--- config.mk ---
export PLATFORM = asap7
export DESIGN_NAME = uart_tx
export DESIGN_NICKNAME = d
export VERILOG_FILES = /design/src/rtl/uart_tx.sv
export SDC_FILE = /design/constraint.sdc
export NUM_CORES = 1
export LEC_CHECK = 0
export BUFFER_PORTS_ARGS = -buffer_cell BUFx2_ASAP7_75t_R
export CAP_MARGIN = 20
export CORE_ASPECT_RATIO = 0.7
export CORE_MARGIN = 1
export CORE_UTILIZATION = 35
export CORNER = TC
export DETAILED_ROUTE_END_ITERATION = 6
export HOLD_SLACK_MARGIN = 8.0
export PLACE_DENSITY = 0.61
export SLEW_MARGIN = 40
export SYNTH_ARGS = -nofsm -noshare
export SYNTH_HDL_FRONTEND = slang
export SYNTH_SLANG_ARGS = --single-unit
--- constraint.sdc ---
# times in ps, capacitances in fF
create_clock -name clk -period 765 [get_ports clk]
set_input_delay 0 -clock clk [delete_from_list [all_inputs] [get_ports clk]]
set_output_delay 0 -clock clk [all_outputs]
set_load 5 [all_outputs]
--- src/rtl/uart_tx.sv ---
// UART transmitter: start bit, DATA_BITS data bits LSB-first, one stop bit, no parity.
// All outputs come straight from flops so the serial line never glitches.
module uart_tx #(
  parameter int BAUD_RATE = 9600,
  parameter int CLK_FREQ  = 100_000_000,
  parameter int DATA_BITS = 8
) (
  input  logic                 clk,
  input  logic                 arst,
  input  logic                 tx_en,
  input  logic                 tx_rst,
  input  logic                 tx_start,
  input  logic [DATA_BITS-1:0] tx_data,
  output logic                 tx_serial,
  output logic                 tx_busy,
  output logic                 tx_done
);

  localparam int BAUD_DIV = CLK_FREQ / BAUD_RATE;
  localparam int CNT_W    = (BAUD_DIV > 1) ? $clog2(BAUD_DIV) : 1;
  localparam int IDX_W    = $clog2(DATA_BITS);
  localparam logic [CNT_W-1:0] BAUD_LAST = CNT_W'(BAUD_DIV - 1);
  localparam logic [IDX_W-1:0] BIT_LAST  = IDX_W'(DATA_BITS - 1);

  typedef enum logic [1:0] {IDLE, START, DATA, STOP} state_t;

  state_t               state_reg, state_next;
  logic [CNT_W-1:0]     baud_cnt_reg, baud_cnt_next;
  logic [IDX_W-1:0]     bit_idx_reg, bit_idx_next;
  logic [DATA_BITS-1:0] shift_reg, shift_next;
  logic                 serial_next, busy_next, done_next;
  logic                 bit_end;

  assign bit_end = (baud_cnt_reg == BAUD_LAST);

  always_ff @(posedge clk or posedge arst) begin
    if (arst) begin
      state_reg    <= IDLE;
      baud_cnt_reg <= '0;
      bit_idx_reg  <= '0;
      shift_reg    <= '0;
      tx_serial    <= 1'b1;
      tx_busy      <= 1'b0;
      tx_done      <= 1'b0;
    end else begin
      state_reg    <= state_next;
      baud_cnt_reg <= baud_cnt_next;
      bit_idx_reg  <= bit_idx_next;
      shift_reg    <= shift_next;
      tx_serial    <= serial_next;
      tx_busy      <= busy_next;
      tx_done      <= done_next;
    end
  end

  always_comb begin
    state_next    = state_reg;
    baud_cnt_next = baud_cnt_reg;
    bit_idx_next  = bit_idx_reg;
    shift_next    = shift_reg;
    if (tx_rst) begin
      state_next    = IDLE;
      baud_cnt_next = '0;
      bit_idx_next  = '0;
      shift_next    = '0;
    end else begin
      case (state_reg)
        IDLE: begin
          baud_cnt_next = '0;
          bit_idx_next  = '0;
          if (tx_en && tx_start) begin
            shift_next = tx_data;
            state_next = START;
          end
        end
        START: begin
          if (bit_end) begin
            baud_cnt_next = '0;
            bit_idx_next  = '0;
            state_next    = DATA;
          end else begin
            baud_cnt_next = baud_cnt_reg + 1'b1;
          end
        end
        DATA: begin
          if (bit_end) begin
            baud_cnt_next = '0;
            shift_next    = shift_reg >> 1;
            if (bit_idx_reg == BIT_LAST) begin
              state_next = STOP;
            end else begin
              bit_idx_next = bit_idx_reg + 1'b1;
            end
          end else begin
            baud_cnt_next = baud_cnt_reg + 1'b1;
          end
        end
        STOP: begin
          if (bit_end) begin
            baud_cnt_next = '0;
            state_next    = IDLE;
          end else begin
            baud_cnt_next = baud_cnt_reg + 1'b1;
          end
        end
        default: state_next = IDLE;
      endcase
    end
  end

  // Outputs are decoded from the next-state values so the registered copies
  // line up exactly with the state they describe.
  always_comb begin
    serial_next = 1'b1;
    busy_next   = (state_next != IDLE);
    done_next   = (state_next == STOP) && (baud_cnt_next == BAUD_LAST);
    case (state_next)
      START:   serial_next = 1'b0;
      DATA:    serial_next = shift_next[0];
      default: serial_next = 1'b1;
    endcase
  end

endmodule

### Yosys cells after proc, flatten, opt, wreduce, memory -nomap -nowiden

Index checks and enable logic that the tools add are counted.

* register bits: 30
* bits in writable memories: 0
* bits in read-only memories: 0
* logic and storage cells: 52
* output and inout bits: 3
* bits in latches: 0
* memories kept: 0
* input port bits: 13

* muxes and demuxes: 20
* bitwise logic cells: 0
* reductions and logical operators: 9
* shifts and indexed selects: 0
* add/sub/neg operators: 2
* equality and inequality tests: 13
* div/mod/pow operators: 0
* magnitude comparators: 0
* $mul: 0

Operator list (count)
* $eq A14 B14 Y1 const B: 2
* $mux W14: 2
* $pmux W14 S2: 1
* $mux W8: 3
* $pmux W8 S2: 1
* $add A14 B1 Y14 const B: 1
* $mux W2: 6
* $mux W3: 4
* $ne A3 B3 Y1 const B: 4
* $pmux W3 S3: 1
* $eq A2 B2 Y1 const B: 4
* $pmux W2 S4: 1
* $eq A2 B1 Y1 const B: 2
* $reduce_and A4 Y1: 1
* $reduce_bool A4 Y1: 1
* $add A3 B1 Y3 const B: 1
* $eq A3 B3 Y1 const B: 1
* $reduce_and A3 Y1: 1
* $reduce_bool A3 Y1: 1
* $reduce_or A3 Y1: 1
* $logic_and A1 B1 Y1: 2
* $logic_not A2 Y1: 1
* $pmux W1 S2: 1
* $reduce_bool A2 Y1: 1

### Logic depth before layout (Yosys ltp)

Gate-level depths: netlist of the first run.

* depth in word-level cells: 7
* depth in mapped cells: 8
* mapped depth without buffers: 6

### Least setup slack after synthesis of the first run

Ideal clock, no wire load.

* path type: register to register
* start point: register baud_cnt_reg[1]
* end point: register tx_done
* required time: 743.3 ps
* buffers on the path: 1
* library setup time: 21.7 ps
* period minus slack after synthesis: 324.1 ps
* arrival: 302.4 ps
* stages on the path, launching flop included: 8
* setup slack: 440.9 ps
* cell sequence: DFFASRHQNx1 > OR5x1 > BUFx3 > OR4x1 > OR3x1 > XNOR2x1 > AND2x4 > AND4x2

* cells in the longest elaborated chain, start to end: 6
* elaborated cells on any way between the ends: 13
* classes of those cells: add/sub (1); eq/ne (3); mux (8); reduce/logical (1)

RTL lines
* start: declaration: line 28 `logic [CNT_W-1:0] baud_cnt_reg, baud_cnt_next;`
* start signal: assignment: line 47 `baud_cnt_reg <= baud_cnt_next;`
* $add A14 B1 Y14 / $eq A14 B14 Y1 (equally long branches)
* $mux W14 (*): line 77, 86, 99
* $pmux W14 S2 (*): line 67 `case (state_reg)`
* $mux W14 (*): line 61 `if (tx_rst) begin`
* net baud_cnt_next[13]: line 28
* $eq A14 B14 Y1 (*): line 116 `done_next = (state_next == STOP) && (baud_cnt_next == BAUD_LAST);`
* $logic_and A1 B1 Y1 (*): line 116
* net done_next: line 31 `logic serial_next, busy_next, done_next;`
* end signal: assignment: line 52 `tx_done <= done_next;`
* end: declaration: line 16 `output logic tx_done`

The timed path passes the listed nets; every way through them passes the cells marked *.
A chain may end at the register's enable or synchronous reset.

### Final worst setup path of the first run

* start point: register baud_cnt_reg[0]
* end point: register tx_done

The elaborated chain is that of the path after synthesis.

==> results of run 1 <==
==> cell families (layout without fill, tap and decap cells) <==
logic type                after synthesis  count (layout)
xor gates and xnor gates                7               7
other                                   1              30
buffers and inverters                  32              74
AOI/OAI and AO/OA                      33              33
and+or+nand+nor                        80              80
DFF                                    30              30
==> layout make-up <==
class	count	share of cell area
inverter	25	0.0340
clock buffer	7	0.0240
tap	52	0.0472
timing repair buffer	41	0.0934
multi-input combinational	120	0.405
clock inverter	1	0.00227
tie	30	0.0408
sequential	30	0.354
==> synth_stat cells, drive strengths merged <==
| library cell | n | area, um^2 |
|---|---|---|
| AND3 | 13 | 1.15 |
| OA21 | 10 | 1.02 |
| AND5 | 3 | 0.700 |
| OR5 | 4 | 0.467 |
| TIEHI | 1 | 0.0437 |
| INV | 25 | 1.09 |
| AND2 | 8 | 0.758 |
| XOR2 | 2 | 0.321 |
| AOI211 | 2 | 0.350 |
| AO21 | 6 | 0.525 |
| DFFASRHQN | 30 | 11.4 |
| OA31 | 1 | 0.219 |
| AO31 | 1 | 0.233 |
| XNOR2 | 5 | 0.831 |
| OR2 | 5 | 0.437 |
| OR4 | 5 | 0.510 |
| OAI22 | 2 | 0.292 |
| AO22 | 1 | 0.131 |
| AO211 | 1 | 0.233 |
| NAND2 | 17 | 1.49 |
| OR3 | 11 | 0.962 |
| AO32 | 2 | 0.233 |
| BUF | 7 | 0.656 |
| OAI21 | 7 | 0.816 |
| AND4 | 6 | 0.627 |
| NOR2 | 8 | 0.700 |
==> per-stage QoR <==
stage,instances,cell area (um^2)
final,306,32.1
after global routing,306,32.1
after CTS,304,32.0
after detailed placement,273,29.5
after global placement,273,29.5
after floorplan,212,27.4
==> where the power goes <==
part,internal [mW],total (mW),switching [mW]
sequential,0.0277,0.0287,0.000928
combinational,0.00489,0.0114,0.00646
clock,0.0181,0.0349,0.0168
total,0.0507,0.0749,0.0242
==> per-layer routing <==
metal,vias up,wire (um)
M1,735,-
M2,1024,219
M3,109,198
M4,19,45
M5,0,18
M6,0,0
M7,-,0
==> critical path: cells and delay by family (launching register included) <==
kind             cells  cell delay (ps)
XOR/XNOR             1               15
flip-flops           1               90
AND/OR/NAND/NOR      5              228
==> timing repair <==
| item | 4_1_cts | 5_1_grt |
|---|---|---|
| hold endpoints to repair | 43 | 2 |
| hold buffers | 23 | 2 |
| setup endpoints to repair | 0 | 0 |
==> final timing paths <==
check / from / endpoint / cells after the start / slack, ps
hold reg to reg: shift_reg[5] / shift_reg[5] / 1 / 54
setup / recovery: baud_cnt_reg[0] / tx_done / 6 / 412
max in group asynchronous: arst / tx_serial / 5 / 702
hold / removal: arst / bit_idx_reg[2] / 5 / 11
setup reg to reg: baud_cnt_reg[0] / tx_done / 6 / 412
min in group clk: tx_en / shift_reg[2] / 5 / 13
==> flow_summary_export.csv, run 1 <==
group,metric,value,unit
global_route,grtUsagem3,0.0836,
setup_path,crit_type,"register to register",
power,total_power,74.9,uW
power,p_leak,22.3,nW
synth,syn_area,26.2,um^2
layout,layout_common_cells,"45 x BUFx2, 30 x DFFASRHQNx1, 30 x TIEHIx1",
die,io_pins,16,
setup_path,crit_chain,"OR5x1 > OR4x1 > OR3x1 > XNOR2x1 > AND2x4 > AND4x2",
timing,drv_slew,0,
die,rows,26,
detailed_routing,viasPerCell,6.17,
timing,period_minus_slack,353,ps
power,ir_drop,843,uV
global_route,grt_max_degree,31,
detailed_routing,dr.pass1.iters,3,
global_route,grt_pass1_vias,1678,
timing,grt_setup_unrepaired,"false",
timing,relSlewSlack,0.708,
clocking,post-cts-setup-buffer-count,0,
die,core,72.0,um^2
synth,synthCells,183,
global_route,grt_pass1_wl,800,um
die,dieWidth,12.3,um
timing,finClkSkew,4.85,ps
global_route,use_m4,0.0195,
timing,tns,0,ps
die,die_area,114,um^2
detailed_routing,post-route-drc-count,0,
timing,finalCritPeriodShare,0.462,
clocking,cts_tree,"built",
place,numPortBuffers,15,
layout,multi_input_area,13.0,um^2
synth,synthSimpleGateAreaFrac,0.298,
clocking,cts-root-buf,"BUFx2",
detailed_routing,vias,1887,
setup_path,arrival,387,ps
die,die_h,9.23,um
synth,ys_types,34,
run_status,outcome,"finished, final reports clean",
clocking,htreeDepth,2,
layout,layout_commonest_cell,"BUFx2",
layout,layout.nets,266,
clocking,clock_latency,51,ps
layout,num_antenna_cells,0,
detailed_routing,first_iter_violations,72,
place,hpwl,344,um
timing,fmax,2.83,GHz
synth,yosys.area_share.adder,0,
place,place_congestion,0.526,
synth,avgSynthCellArea,0.143,um^2
timing,setup_viol,0,
clocking,clk_pin_slew,31,ps
synth,synth_comb_area_leader,"simple AND/OR/NAND/NOR gates",
setup_path,crit_fanout,8,
clocking,clock_path_buffers,2,
timing,hold_viol_final,0,
detailed_routing,wl_per_cell,1.58,um
global_route,gr-usage-m2,0.151,
layout,largest_reg_flops,14,
setup_path,crit_path_top_delay_cell,"DFFASRHQNx1",
layout,drive_gt1_frac,0.331,
clocking,cts_buffers,5,
setup_path,required,799,ps
layout,regArea,11.4,um^2
synth,synth_warnings,1,
synth,synth_seq_cells,30,
synth,ys_seq_area_frac,0.435,
setup_path,slowest_delay,90,ps
timing,setup_slack,412,ps
setup_path,crit_path_end_kind,"register",
power,p_per_area,2330,nW/um^2
global_route,grt_overflow_total,0,
setup_path,start_kind,"register",
place,post-place-ws,417,ps
timing,worst_pin_slew,93.4,ps
global_route,grt_busiest_layer,"M2",
clocking,numClockSinks,30,
global_route,grtUsageTotal,0.0552,
synth,synth_xor_area_frac,0.0440,
detailed_routing,ant_nets,0,
clocking,cts_resized,0,
synth,synth_compound_area_frac,0.155,
die,initial_core_util,0.363,
layout,final_util,0.446,
detailed_routing,wl,482,um
layout,syn_to_final_growth,22.8,%
timing,hold_slack,11.1,ps
layout,fillCellCount,361,
flow_run,drv_cap,0,
worst_hold_path,hold_class,"input pin to async pin",
Power figures use the tool's default switching activity.
==> inputs of run 2 (changes only) <==
==> constraint.sdc (replaced) <==
# times in ps, capacitances in fF
create_clock -name clk -period 350 [get_ports clk]
set_input_delay 0 -clock clk [delete_from_list [all_inputs] [get_ports clk]]
set_output_delay 0 -clock clk [all_outputs]
set_load 5 [all_outputs]
==> flow_summary_export.csv, run 2 (same netlist as run 1, synthesis figures left out) <==
group,metric,value,unit
power,ir_drop,1270,uV
global_route,grtUsageTotal,0.0586,
flow_run,drv_cap,0,
layout,layout.nets,275,
layout,largest_reg_flops,14,
power,p_leak,23.6,nW
layout,syn_to_final_growth,25.2,%
detailed_routing,viasPerCell,6.08,
clocking,clock_path_buffers,2,
timing,worst_pin_slew,71.9,ps
clocking,cts_tree,"built",
layout,num_antenna_cells,0,
setup_path,start_kind,"register",
detailed_routing,ant_nets,0,
detailed_routing,dr.pass1.iters,4,
place,place_congestion,0.525,
timing,relSlewSlack,0.775,
place,numPortBuffers,15,
timing,fmax,3.06,GHz
detailed_routing,wl,511,um
die,core,72.0,um^2
layout,layout_commonest_cell,"BUFx2",
die,dieWidth,12.3,um
setup_path,crit_type,"register to register",
timing,finClkSkew,5.99,ps
global_route,grt_max_degree,22,
setup_path,required,385,ps
global_route,grt_overflow_total,0,
timing,hold_slack,11.1,ps
timing,hold_viol_final,0,
power,p_per_area,4620,nW/um^2
detailed_routing,wl_per_cell,1.62,um
layout,final_util,0.455,
die,rows,26,
die,die_area,114,um^2
setup_path,crit_fanout,6,
die,die_h,9.23,um
detailed_routing,vias,1915,
place,hpwl,379,um
clocking,clock_latency,52,ps
timing,period_minus_slack,327,ps
global_route,grt_pass1_vias,1841,
layout,drive_gt1_frac,0.354,
clocking,htreeDepth,2,
layout,layout_common_cells,"45 x BUFx2, 30 x DFFASRHQNx1, 30 x TIEHIx1",
clocking,cts-root-buf,"BUFx2",
clocking,numClockSinks,30,
timing,tns,0,ps
worst_hold_path,hold_class,"input pin to register",
detailed_routing,first_iter_violations,44,
place,placedCellCount,282,
die,initial_core_util,0.363,
setup_path,arrival,362,ps
clocking,clk_pin_slew,30,ps
timing,finalCritPeriodShare,0.935,
layout,final_cells,315,
timing,setup_viol,0,
detailed_routing,post-route-drc-count,0,
run_status,outcome,"finished, final reports clean",
global_route,grt_pass1_wl,855,um
die,io_pins,16,
clocking,cts_buffers,5,
timing,grt_setup_unrepaired,"false",
setup_path,crit_path_end_kind,"register",
timing,drv_slew,0,
run 2: changes by cell type in the layout (fill, tap and decap cells not counted):
cell	delta
BUFx8	+1
BUFx3	+9
BUFx10	-2
INVx3	+1
run 2: per-stage QoR:
step	cell area (um^2)	power (mW)	setup slack (ps)
after global placement	30.3	0.0863	30.9
after detailed placement	30.3	0.0864	27.6
final	32.8	0.151	22.7
after global routing	32.8	0.157	14.9
after CTS	32.8	0.153	23.8
after floorplan	27.4	0.0810	25.9
run 2: timing repair:
action / 4_1_cts / 5_1_grt
resized for setup: 0 / 0
hold buffers: 25 / 0
hold endpoints to repair: 22 / 0
setup buffers: 0 / 0
run 2: path summary, 6_finish.rpt:
kind	from	to	slack [ps]	cells past startpoint
min in group asynchronous	arst	tx_serial	16	6
hold reg to reg	shift_reg[4]	shift_reg[4]	54	1
setup reg to reg	baud_cnt_reg[3]	tx_done	23	6
setup / recovery	baud_cnt_reg[3]	tx_done	23	6
hold / removal	tx_start	shift_reg[0]	11	5
max in group asynchronous	arst	baud_cnt_reg[13]	272	7
run 2: worst max-delay path, cell delays in order, from the launching register on:
cell and delay (ps):
DFFASRHQNx1 79, OR5x1 69, OR4x1 54, OR3x1 37
XNOR2x1 15, AND2x4 22, AND4x2 34
run 2: layout make-up:
cell class                      count  area [um^2]
Sequential cell                    30         11.4
Tap cell                           52         1.52
Clock buffer                        6        0.539
Timing Repair Buffer               50         3.79
Tie cell                           30         1.31
Clock inverter                      2        0.146
Fill cell                         370         39.2
Multi-Input combinational cell    120         13.0
Inverter                           25         1.09
run 2: layer usage:
layer / share of wire / GRT usage / vias to the layer above / wire length (um)
M7: 0 / 0 / - / 0
M6: 0 / 0 / 0 / 0
M5: 0.031 / 0.0182 / 0 / 16
M4: 0.068 / 0.0199 / 19 / 35
M3: 0.43 / 0.0982 / 81 / 220
M2: 0.47 / 0.153 / 1063 / 239
M1: - / - / 752 / -
run 2: where the power goes:
part           internal (mW)  switching [mW]
Combinational         0.0117          0.0146
Sequential            0.0607         0.00189
Clock                 0.0263          0.0362
Total                 0.0987          0.0527
